==> config.mk <==
export PLATFORM = asap7
export DESIGN_NAME = loba_div
export DESIGN_NICKNAME = d
export VERILOG_FILES = /design/src/rtl/loba_div.sv
export SDC_FILE = /design/constraint.sdc
export NUM_CORES = 1
export LEC_CHECK = 0
export BUFFER_PORTS_ARGS = -buffer_cell BUFx2_ASAP7_75t_R
export CAP_MARGIN = 5
export CORE_AREA = 2 2 14.1 14.3
export CORNER = WC
export DETAILED_ROUTE_END_ITERATION = 12
export DIE_AREA = 0 0 16.1 16.3
export PLACE_DENSITY = 0.88
export SLEW_MARGIN = 20
export SYNTH_ARGS = -nofsm -noshare
export SYNTH_HDL_FRONTEND = slang
export SYNTH_SLANG_ARGS = --single-unit
==> constraint.sdc <==
# times in ps, capacitances in fF
create_clock -name clk -period 930 [get_ports clk]
set_input_delay 139.5 -clock clk [delete_from_list [all_inputs] [get_ports clk]]
set_output_delay 139.5 -clock clk [all_outputs]
set_load 5 [all_outputs]
==> src/rtl/loba_div.sv <==
// Leading-one-based approximate divider: K-bit segments of A and B are divided
// bit-serially, then the quotient is rescaled by the difference of the segment shifts.
module loba_div #(
    parameter int unsigned N = 16,
    parameter int unsigned K = 4
) (
    input  logic         clk,
    input  logic         rst,
    input  logic         in_valid,
    output logic         in_ready,
    input  logic [N-1:0] A,
    input  logic [N-1:0] B,
    output logic         out_valid,
    input  logic         out_ready,
    output logic [N-1:0] Q,
    output logic         dz
);

    localparam int unsigned KW = $clog2(N);
    localparam int unsigned EW = KW + 2;
    localparam int unsigned QW = 2 * K;
    localparam int unsigned CW = $clog2(QW);

    typedef enum logic [2:0] {
        S_IDLE,
        S_NORM,
        S_DIV,
        S_SHIFT,
        S_DONE
    } state_e;

    state_e state_q, state_d;

    logic [N-1:0]  a_q, a_d, b_q, b_d;
    logic [QW-1:0] num_q, num_d;
    logic [K-1:0]  bh_q, bh_d, rem_q, rem_d;
    logic [KW-1:0] ka_q, ka_d, kb_q, kb_d;
    logic          bz_q, bz_d;
    logic [CW-1:0] cnt_q, cnt_d;
    logic [N-1:0]  res_q, res_d;
    logic          dz_q, dz_d;

    logic [K:0]    rem_sh;
    logic          div_ge;
    logic [K-1:0]  div_rem;
    logic [EW-1:0] e, e_mag;
    logic [N-1:0]  q_ext, shifted;

    // Truncation shift of x: leading-one index minus (K-1), floored at zero.
    function automatic logic [KW-1:0] seg_shift(input logic [N-1:0] x);
        logic [KW-1:0] k;
        k = '0;
        for (int i = 0; i < N; i++) begin
            if (x[i]) k = KW'(i);
        end
        seg_shift = (k >= KW'(K - 1)) ? k - KW'(K - 1) : '0;
    endfunction

    function automatic logic [K-1:0] seg_val(input logic [N-1:0] x);
        seg_val = K'(x >> seg_shift(x));
    endfunction

    always_ff @(posedge clk) begin
        if (rst) state_q <= S_IDLE;
        else     state_q <= state_d;
    end

    always_comb begin
        state_d = state_q;
        case (state_q)
            S_IDLE:  if (in_valid) state_d = S_NORM;
            // A zero divisor bypasses DIV; SHIFT loads the all-ones result
            S_NORM:  state_d = (b_q == '0) ? S_SHIFT : S_DIV;
            S_DIV:   if (cnt_q == CW'(QW - 1)) state_d = S_SHIFT;
            S_SHIFT: state_d = S_DONE;
            S_DONE:  if (out_ready) state_d = S_IDLE;
            default: state_d = S_IDLE;
        endcase
    end

    always_comb begin
        in_ready  = (state_q == S_IDLE) && !rst;
        out_valid = (state_q == S_DONE);
    end

    // One restoring-division step and the signed rescale of the quotient.
    always_comb begin
        rem_sh  = {rem_q, num_q[QW-1]};
        div_ge  = (rem_sh >= {1'b0, bh_q});
        div_rem = div_ge ? K'(rem_sh - {1'b0, bh_q}) : K'(rem_sh);
        e       = EW'(ka_q) - EW'(kb_q) - EW'(K);
        e_mag   = EW'(0) - e;
        q_ext   = N'(num_q);
        shifted = e[EW-1] ? (q_ext >> e_mag) : (q_ext << e);
    end

    always_comb begin
        a_d   = a_q;
        b_d   = b_q;
        num_d = num_q;
        bh_d  = bh_q;
        rem_d = rem_q;
        ka_d  = ka_q;
        kb_d  = kb_q;
        bz_d  = bz_q;
        cnt_d = cnt_q;
        res_d = res_q;
        dz_d  = dz_q;
        case (state_q)
            S_IDLE: begin
                if (in_valid) begin
                    a_d = A;
                    b_d = B;
                end
            end
            S_NORM: begin
                num_d = {seg_val(a_q), {K{1'b0}}};
                bh_d  = seg_val(b_q);
                ka_d  = seg_shift(a_q);
                kb_d  = seg_shift(b_q);
                bz_d  = (b_q == '0);
                rem_d = '0;
                cnt_d = '0;
            end
            S_DIV: begin
                num_d = {num_q[QW-2:0], div_ge};
                rem_d = div_rem;
                cnt_d = cnt_q + CW'(1);
            end
            S_SHIFT: begin
                res_d = bz_q ? '1 : shifted;
                dz_d  = bz_q;
            end
            default: ;
        endcase
    end

    always_ff @(posedge clk) begin
        if (rst) begin
            a_q   <= '0;
            b_q   <= '0;
            num_q <= '0;
            bh_q  <= '0;
            rem_q <= '0;
            ka_q  <= '0;
            kb_q  <= '0;
            bz_q  <= 1'b0;
            cnt_q <= '0;
            res_q <= '0;
            dz_q  <= 1'b0;
        end else begin
            a_q   <= a_d;
            b_q   <= b_d;
            num_q <= num_d;
            bh_q  <= bh_d;
            rem_q <= rem_d;
            ka_q  <= ka_d;
            kb_q  <= kb_d;
            bz_q  <= bz_d;
            cnt_q <= cnt_d;
            res_q <= res_d;
            dz_q  <= dz_d;
        end
    end

    assign Q  = res_q;
    assign dz = dz_q;

endmodule

==> summary.md, run 1 <==
| Metric | Value |
|---|---|
| WS Path Type | `register to register` |
| Hold_buf cts | `0` |
| Root Buffer Master | `BUFx4` |
| CTS tree | `built` |
| # fillers | `730` |
| Mapped Area | `between 80 and 90 sq um` |
| Final Net Count | `750` |
| RSZ-0062 raised after global routing | `no` |
| Skew-Pair Late Insertion Delay | `96 ps` |
| Synthesized net count | `approximately 780` |
| Max clock buf depth | `2` |
| Cell Pwr Density | `4840 mW/mm^2` |
| Maxcap violations | `0` |
| Core region area | `between 100 and 150 sq um` |
| Io pins | `55` |
| Final Hold Fails | `0` |
| Startpoint Class | `register` |
| Drt drc | `0` |
| Std cell rows | `44` |
| Register area | `23.3 sq um` |
| Routability cong. | `0.571` |
| Average routed wire per standard cell | `2.11 um` |
| Antenna Cells | `0` |
| Post-Syn Instances | `734` |
| Largest net degree at the start of global routing | `53` |
| Most frequent cells in the layout | `DFFHQNx1, OA211x2, AO21x1` |
| Ys Warns | `1` |
| All-Layer GR Usage | `7.68%` |
| Post-synthesis sequential area ratio | `26.8%` |
| Synth Area per Inst | `0.119 sq um` |
| Die Wd | `16.1 um` |
| WHS | `85.6 ps` |
| H-tree levels | `3` |
| Final Total Pwr | `0.431 mW` |
| Critical path endpoint category | `register` |
| Post-route setup TNS | `0 ps` |
| CP max-delay cell | `FAx1` |
| Clock Skews | `6.32 ps` |
| Vias in the first global route | `approximately 5800` |
| Clk pin slew, worst setup/hold paths | `39 ps` |
| Die footprint | `262 sq um` |
| Slew Limit Headroom | `28.6%` |
| Overflow after GRT | `0` |
| Router iterations before antenna repair | `5` |
| Routed Antenna Nets | `0` |
| P_leak | `1030 nW` |
| Critical path cell sequence | `INVx1, NAND2x1, FAx1, INVx1, FAx1, FAx1, BUFx2, AO21x1, XNOR2x2, INVx1, AND2x2, NOR2x1, OR5x1, OAI21x1` |
| Ratio of cells with drive above 1 in the final layout | `a little under two fifths` |
| Num CTS Buffers | `9` |
| Worst slew pin tran | `between 200 and 250 ps` |
| Total Wirelength | `1.70 mm` |
| #FFs+latches synth | `80` |
| Vias per std cell | `between 8 and 9` |
| Tcrit/Tclk final | `85.0%` |
| Port Buffers | `54` |
| Post-CTS Setup Bufs | `0` |
| Clock sinks | `80` |
| Status | `finished clean` |
| DR iter-0 viols | `around 160` |
| Max-slew violations | `0` |
| Crit path required time | `1001 ps` |
| Layout area overhead | `2.26%` |
| Total number of vias | `between 6000 and 7000` |
| Data arrival, critical path | `between 800 and 900 ps` |
| Crit-path leading delay family | `adder cells` |
| Fin cells | `~800` |
| CP Buf/Inv Count | `4` |
| Placed Cells | `786` |
| First-pass GRT wire length | `2.74 mm` |
| Worst min path class | `register to register` |
| Die Y | `16.3 um` |
| Worst vdd ir | `around 1.6 mV` |
| Distinct cell type count after synthesis | `40` |
| Dpl hpwl | `1.28 mm` |
| Minimum clock period | `790 ps` |
| Finish-stage setup viols | `0` |
| Achievable Freq | `1270 MHz` |
| Post-CTS Resized | `0` |
| CP peak stage delay | `approximately 120 ps` |
| CP Max Fanout | `12` |
| Area of the multi-input gates | `53.5 sq um` |
| Starting Density | `60.9%` |
state kept, by name (all words and copies together) (netlist names):
signal   count
Q           16
a_q         16
b_q         16
num_q        8
bh_q         4
ka_q         4
kb_q         4
rem_q        4
cnt_q        3
state_q      3
bz_q         1
dz           1
per-layer routing:
layer | up-vias | routed length (um) | track usage [%]
M7 | - | 0 | 0
M6 | 0 | 0 | 0
M5 | 0 | 32 | 1.83
M4 | 46 | 173 | 2.37
M3 | 422 | 876 | 16.4
M2 | 3587 | 613 | 16.4
M1 | 2510 | - | -
Yosys cell counts:
master / n / area share [%]
OR4x1: 6 / 0.70
OR3x1: 32 / 3.2
AOI211x1: 12 / 2.4
AOI22x1: 1 / 0.17
XNOR2x2: 10 / 1.8
AND3x4: 1 / 0.23
XOR2x2: 5 / 0.92
AO211x2: 2 / 0.54
AO221x1: 15 / 2.5
AND3x1: 38 / 3.8
FAx1: 5 / 1.2
AND2x2: 30 / 3.0
OAI22x1: 7 / 1.2
DFFHQNx1: 80 / 27
OA21x2: 36 / 4.2
AO22x1: 2 / 0.30
NAND3x1: 4 / 0.74
OA22x2: 1 / 0.17
MAJx2: 1 / 0.15
NOR3x1: 2 / 0.37
NOR2x1: 18 / 1.8
NAND2x1: 57 / 5.7
BUFx3: 2 / 0.20
OR5x1: 1 / 0.13
AOI221x1: 1 / 0.23
BUFx2: 92 / 7.7
AO221x2: 2 / 0.37
OA211x2: 80 / 11
OAI21x1: 15 / 2.0
AND4x2: 5 / 0.67
OR2x2: 5 / 0.50
AOI21x1: 18 / 2.4
BUFx6f: 5 / 0.84
AO31x2: 3 / 0.80
AND5x1: 1 / 0.13
AND2x4: 1 / 0.17
INVx1: 63 / 3.2
AO21x1: 68 / 6.8
AND4x1: 4 / 0.47
OA31x2: 3 / 0.75
worst paths after layout:
| kind | cells past startpoint | start | endpoint | slack [ps] |
|---|---|---|---|---|
| worst min register to register | 1 | Q[2] | Q[2] | 86 |
| worst max register to register | 14 | kb_q[0] | Q[0] | 140 |
| worst min-delay path | 1 | Q[2] | Q[2] | 86 |
| worst max-delay path | 14 | kb_q[0] | Q[0] | 140 |
logic make-up after synthesis:
kind of cell,share of synthesized area [%]
DFF,26.8
adders and majority gates,1.32
buffers and inverters,11.9
xor gates and xnor gates,2.76
and+or+nand+nor,21.7
AOI/OAI and AO/OA,35.6
where the power goes:
group          total (mW)  switching (mW)  internal (mW)
sequential          0.110          0.0140         0.0954
clock              0.0645          0.0283         0.0362
combinational       0.257           0.134          0.122
metrics by stage:
step	worst slack, ps	cell area, sq um	utilization [%]
final	140	89.1	62.3
after global routing	111	89.1	62.3
after CTS	148	89.1	62.3
after detailed placement	161	86.8	60.7
after global placement	185	86.6	60.5
after floorplan	188	87.2	-
cell type report:
cell class / count / share of cell area, %
Multi-Input combinational cell: 492 / 60.0
Sequential cell: 80 / 26.2
Timing Repair Buffer: 63 / 5.27
Inverter: 63 / 3.11
Tap cell: 88 / 2.88
Clock buffer: 15 / 2.47
Clock inverter: 1 / 0.115
Note: power is estimated with default switching activity, not from simulation.
==> run 2, diff against run 1 <==
--- a/config.mk
+++ b/config.mk
@@ -7,11 +7,11 @@
 export LEC_CHECK = 0
 export BUFFER_PORTS_ARGS = -buffer_cell BUFx2_ASAP7_75t_R
 export CAP_MARGIN = 5
-export CORE_AREA = 2 2 14.1 14.3
+export CORE_AREA = 2 2 14.7 14.9
 export CORNER = WC
 export DETAILED_ROUTE_END_ITERATION = 12
-export DIE_AREA = 0 0 16.1 16.3
-export PLACE_DENSITY = 0.88
+export DIE_AREA = 0 0 16.7 16.9
+export PLACE_DENSITY = 0.84
 export SLEW_MARGIN = 20
 export SYNTH_ARGS = -nofsm -noshare
 export SYNTH_HDL_FRONTEND = slang
==> constraint.sdc (replaced) <==
# times in ps, capacitances in fF
create_clock -name clk -period 645 [get_ports clk]
set_input_delay 96.75 -clock clk [delete_from_list [all_inputs] [get_ports clk]]
set_output_delay 96.75 -clock clk [all_outputs]
set_load 5 [all_outputs]
==> summary.md, run 2 (synthesis results as in run 1) <==
| Metric | Value |
|---|---|
| Antenna Cells | `0` |
| Worst slew pin tran | `around 220 ps` |
| Worst Hold End | `a_q[5]` |
| H-tree levels | `3` |
| Layout area overhead | `5.54%` |
| Io pins | `55` |
| Starting Density | `54.4%` |
| RSZ-0062 raised after global routing | `yes` |
| CP Max Fanout | `6` |
| Worst R2R End | `Q[6]` |
| Critical path cell sequence | `INVx1, NAND2x1, FAx1, INVx1, FAx1, FAx1, BUFx3, OAI21x1, BUFx3, NOR3x1, AO21x1, AO21x1, AO221x1, OA211x2` |
| Dpl ws | `-55.8 ps` |
| Achievable Freq | `between 1000 and 1500 MHz` |
| Fin util | `57.4%` |
| CTS tree | `built` |
| Startpoint Class | `register` |
| Worst vdd ir | `2.21 mV` |
| Clock sinks | `80` |
| First-pass GRT wire length | `2.85 mm` |
| Register-to-Register Path Depth | `14` |
| Crit-path leading delay family | `compound AO/OA/AOI/OAI gates` |
| Router iterations before antenna repair | `4` |
| Hold path start | `A[5]` |
| Root Buffer Master | `BUFx4` |
| Final Hold Fails | `0` |
| Critical path endpoint category | `register` |
| Port Buffers | `54` |
| Die footprint | `282 sq um` |
| Post-route setup TNS | `-564 ps` |
| Reg2reg start | `kb_q[0]` |
| Largest net degree at the start of global routing | `between 50 and 60` |
| Skew-Pair Late Insertion Delay | `roughly 95 ps` |
| Die Y | `between 15 and 20 um` |
| Ratio of cells with drive above 1 in the final layout | `41.1%` |
| Std cell rows | `47` |
| Hold depth | `2` |
| Clock Skews | `7.35 ps` |
| Routability cong. | `0.543` |
| Average routed wire per standard cell | `2.06 um` |
| Cell Pwr Density | `6850 mW/mm^2` |
| Status | `finished with violations` |
| Crit path required time | `736 ps` |
| CP peak stage delay | `128 ps` |
| Vias in the first global route | `a little over 6000` |
| Vias per std cell | `7.66` |
| Area of the multi-input gates | `53.6 sq um` |
| Core region area | `roughly 160 sq um` |
| All-Layer GR Usage | `7.43%` |
| Worst Setup Slack, final | `-50.4 ps` |
| Placed Cells | `833` |
| Most frequent cells in the layout | `BUFx2, DFFHQNx1, OA211x2` |
| DR iter-0 viols | `approximately 190` |
| Total number of vias | `6518` |
| Total Wirelength | `about 1.8 mm` |
| WS Path Type | `register to register` |
| Fin cells | `851` |
| Slew Limit Headroom | `31.9%` |
| Clk pin slew, worst setup/hold paths | `37 ps` |
| Failing checks | `negative setup slack` |
| Final Net Count | `794` |
| CP max-delay cell | `FAx1` |
| Maxcap violations | `0` |
| R2R Setup Slk | `-50 ps` |
| Worst min path class | `input pin to register` |
| Dpl hpwl | `1.35 mm` |
| Commonest non-fill, non-tap cell in the layout | `BUFx2` |
| Data arrival, critical path | `786 ps` |
| Drt drc | `0` |
| # fillers | `~820` |
| Max clock buf depth | `2` |
| Num CTS Buffers | `9` |
| P_leak | `1080 nW` |
| Tcrit/Tclk final | `108%` |
| Finish-stage setup viols | `16` |
| CP Buf/Inv Count | `4` |
| Crit-path most repeated cell | `FAx1` |
| Minimum clock period | `695 ps` |
| Max-slew violations | `0` |
| Overflow after GRT | `0` |
| Register area | `23.3 sq um` |
| Routed Antenna Nets | `0` |
| Die Wd | `16.7 um` |
## run 2: per-stage QoR
| step | hold WS (ps) | power (mW) | area, sq um |
|---|---|---|---|
| after floorplan | 82.5 | 0.513 | 87.3 |
| after global placement | 85.8 | 0.547 | 90.1 |
| after detailed placement | 86.3 | 0.555 | 90.1 |
| after CTS | 44.4 | 0.627 | 92.0 |
| after global routing | 40.3 | 0.652 | 92.0 |
| final | 46.6 | 0.630 | 92.0 |
## run 2: cell type report
class,count,area share (%)
Inverter,63,3.07
Clock buffer,13,1.55
Clock inverter,2,0.159
Timing Repair Buffer,107,8.62
Sequential cell,80,25.4
Tap cell,94,2.98
Multi-Input combinational cell,492,58.3
## run 2: report_power, final
group | switching, mW | internal, mW | total [mW]
logic | 0.207 | 0.198 | 0.406
clock network | 0.0390 | 0.0313 | 0.0703
registers | 0.0160 | 0.138 | 0.154
## run 2: metal layers
metal / GRT usage [%] / vias to the layer above / wire length [um]
M7: 0 / - / 0
M1: - / 2597 / -
M2: 15.4 / 3499 / 630
M6: 0 / 0 / 0
M4: 2.15 / 40 / 157
M3: 16.3 / 382 / 924
M5: 1.90 / 0 / 39
## run 2: worst max path at each step
| stage | startpoint | to | slack [ps] | cells after the start |
|---|---|---|---|---|
| after floorplan | kb_q[0] | Q[4] | -91 | 14 |
| after global placement | kb_q[0] | Q[6] | -39 | 14 |
| after detailed placement | kb_q[0] | Q[6] | -56 | 14 |
| after CTS | kb_q[0] | Q[6] | -45 | 14 |
| after global routing | kb_q[0] | Q[6] | -77 | 14 |
| final | kb_q[0] | Q[6] | -50 | 14 |
## run 2: repair_timing
item                                    4_1_cts  5_1_grt
hold buffers                                  0        0
resized for setup                             5        0
endpoints found under the setup margin       16       16
setup buffers                                 3        0
pin swaps                                    13        4
## run 2: worst reg2reg max path: cells and delay by family (launching register included)
kind,cells,stage delay (ps)
flops,1,86
fa+ha+maj,3,197
compound gates,5,220
simple gates,2,45
buf+inv,4,144
==> run 3, diff against run 2 <==
--- a/config.mk
+++ b/config.mk
@@ -5,12 +5,13 @@
 export SDC_FILE = /design/constraint.sdc
 export NUM_CORES = 1
 export LEC_CHECK = 0
+export ABC_AREA = 1
 export BUFFER_PORTS_ARGS = -buffer_cell BUFx2_ASAP7_75t_R
 export CAP_MARGIN = 5
-export CORE_AREA = 2 2 14.7 14.9
+export CORE_AREA = 2 2 14.9 15.1
 export CORNER = WC
 export DETAILED_ROUTE_END_ITERATION = 12
-export DIE_AREA = 0 0 16.7 16.9
+export DIE_AREA = 0 0 16.9 17.1
 export PLACE_DENSITY = 0.84
 export SLEW_MARGIN = 20
 export SYNTH_ARGS = -nofsm -noshare
==> summary.md, run 3 <==
| Metric | Value |
|---|---|
| Status | `finished with violations` |
| Failing checks | `negative setup slack` |
| Worst vdd ir | `3.17 mV` |
| Die footprint | `289 sq um` |
| Drt drc | `0` |
| Ratio of cells with drive above 1 in the final layout | `between 30 and 40%` |
| Synth Area per Inst | `0.111 sq um` |
| Die Wd | `16.9 um` |
| Crit-path most repeated cell | `FAx1` |
| Max-slew violations | `0` |
| Tcrit/Tclk final | `113%` |
| Post-Syn Instances | `between 800 and 900` |
| CP Max Fanout | `5` |
| Finish-stage setup viols | `16` |
| Skew-Pair Late Insertion Delay | `between 90 and 100 ps` |
| Overflow after GRT | `0` |
| Distinct cell type count after synthesis | `34` |
| Register-to-Register Path Depth | `17` |
| Synth top area share | `26.1%` |
| Antenna Cells | `0` |
| Area leader, netlist | `DFFHQNx1` |
| Asr flop ratio synth | `0%` |
| Post-route setup TNS | `-981 ps` |
| RSZ-0062 raised after global routing | `yes` |
| Critical path endpoint category | `register` |
| Routed Antenna Nets | `0` |
| Cells taking the most area after synthesis | `DFFHQNx1, NAND2x1, OAI21x1, AOI21x1, OA211x2` |
| CP max-delay cell | `DFFHQNx1` |
| Final Net Count | `881` |
| Total number of vias | `6292` |
| CP peak stage delay | `92 ps` |
| #FFs+latches synth | `80` |
| Critical path cell sequence | `INVx2, NAND2x2, FAx1, INVx1, FAx1, FAx1, INVx1, AO21x2, INVx3, NOR2x1, XOR2x2, INVx2, OR3x1, AND3x1, OR3x1, AO21x1, AOI21x1` |
| Data arrival, critical path | `797 ps` |
| Clk pin slew, worst setup/hold paths | `42 ps` |
| Largest net degree at the start of global routing | `65` |
| Worst R2R End | `Q[0]` |
| Die Y | `17.1 um` |
| Ys Warns | `1` |
| Vias per std cell | `roughly 6.7` |
| Synthesized net count | `between 800 and 900` |
| Hold depth | `2` |
| Startpoint Class | `register` |
| Hold path start | `B[0]` |
| DR iter-0 viols | `about 150` |
| Num CTS Buffers | `9` |
| Post-synthesis sequential area ratio | `26.1%` |
| Most frequent cells in the layout | `INVx1, BUFx2, NAND2x1` |
| Crit path required time | `~700 ps` |
| Cell Pwr Density | `8390 mW/mm^2` |
| Worst Setup Slack, final | `-81.6 ps` |
| Std cell rows | `47` |
| WS Path Type | `register to register` |
| Mapped Area | `89.3 sq um` |
| Worst slew pin tran | `roughly 200 ps` |
| Minimum clock period | `727 ps` |
| Router iterations before antenna repair | `4` |
| Clock sinks | `80` |
| Worst Hold End | `b_q[0]` |
| Most frequent cell after synthesis | `INVx1` |
| Synth Flop Type | `DFFHQNx1` |
| Root Buffer Master | `BUFx4` |
| P_leak | `1170 nW` |
| Core region area | `around 160 sq um` |
| Commonest cells in the netlist | `INVx1, NAND2x1, DFFHQNx1, BUFx2, OAI21x1` |
| Max clock buf depth | `2` |
| Dpl ws | `-73.1 ps` |
| Final Hold Fails | `0` |
| Slew Limit Headroom | `36.2%` |
| Commonest non-fill, non-tap cell in the layout | `INVx1` |
| Achievable Freq | `1380 MHz` |
| Fin util | `between 50% and 60%` |
| CTS tree | `built` |
| First-pass GRT wire length | `2.67 mm` |
| Dpl hpwl | `around 1.3 mm` |
| Maxcap violations | `0` |
| Port Buffers | `54` |
| Worst min path class | `input pin to register` |
| Reg2reg start | `kb_q[0]` |
| Starting Density | `55.0%` |
| R2R Setup Slk | `-82 ps` |
| Total Wirelength | `~1.6 mm` |
| Io pins | `55` |
| Layout area overhead | `7.33%` |
| H-tree levels | `3` |
| Routability cong. | `0.554` |
| Clock Skews | `7.58 ps` |
| Average routed wire per standard cell | `1.70 um` |
| Vias in the first global route | `5748` |
| All-Layer GR Usage | `6.77%` |
-- run 3: cell types whose count changed in the layout (fill, tap and decap cells not counted), sizes merged, moves of 8 or more --
cell,delta
AO21,-17
XNOR2,-10
AND2,+11
AO221,-16
OA211,-33
AND3,-20
NOR2,+39
OR3,-22
NAND2,+33
OA21,+9
AOI21,+38
AND4,-8
INV,+62
OAI21,+45
-- run 3: report_power, final --
group / switching, mW / internal, mW
registers: 0.0229 / 0.152
clock network: 0.0412 / 0.0534
logic: 0.316 / 0.218
-- run 3: kinds of logic after synthesis --
kind of cell	synth area share (%)
xor gates and xnor gates	1.26
adders and majority gates	1.14
AOI/OAI and AO/OA	35.0
and+or+nand+nor	22.7
DFF	26.1
buffers and inverters	13.8
-- run 3: per-stage QoR --
step / power [mW] / instance area (sq um) / hold WS [ps] / std cells
2_1_floorplan: 0.635 / 89.5 / 85.8 / 808
3_3_place_gp: 0.702 / 93.3 / 89.7 / 921
3_5_place_dp: 0.708 / 93.3 / 89.0 / 921
4_1_cts: 0.804 / 95.9 / 43.0 / 939
5_1_grt: 0.839 / 95.9 / 38.8 / 939
6_report: 0.805 / 95.9 / 45.2 / 939
-- run 3: area by class of cell --
cell class | count | area (sq um)
fillers | 815 | 66.5
multi-input cells | 516 | 53.7
flip-flops and latches | 80 | 23.3
repair buffers | 108 | 8.22
inverters | 125 | 5.57
well taps | 94 | 2.74
clock buffers | 14 | 2.19
clock inverters | 2 | 0.146
-- run 3: metal layers --
metal  routed length [um]  track usage, %
M2                    659            15.8
M7                      0               0
M5                     25            1.38
M3                    776            13.2
M6                      0               0
M4                    136            2.44
-- run 3: how the worst max path moves through the flow --
| stage | start | slack (ps) | to |
|---|---|---|---|
| after floorplan | kb_q[0] | -177 | Q[0] |
| after global placement | kb_q[0] | -56 | Q[0] |
| after detailed placement | kb_q[0] | -73 | Q[0] |
| after CTS | kb_q[0] | -80 | Q[0] |
| after global routing | kb_q[0] | -113 | Q[0] |
| final | kb_q[0] | -82 | Q[0] |
-- run 3: repair_timing --
action,CTS,global route
setup buffers,3,1
endpoints found under the setup margin,16,16
resized for setup,3,1
pin swaps,3,0
hold endpoints to repair,0,0
hold buffers,0,0
-- run 3: worst max-delay path, delay by kind of cell (launching register included) --
family / cells / cell delay (ps)
adders and majority gates: 3 / 170
and+or+nand+nor: 5 / 140
buffers and inverters: 5 / 126
AOI/OAI and AO/OA: 3 / 106
DFF: 1 / 92
xor gates and xnor gates: 1 / 64
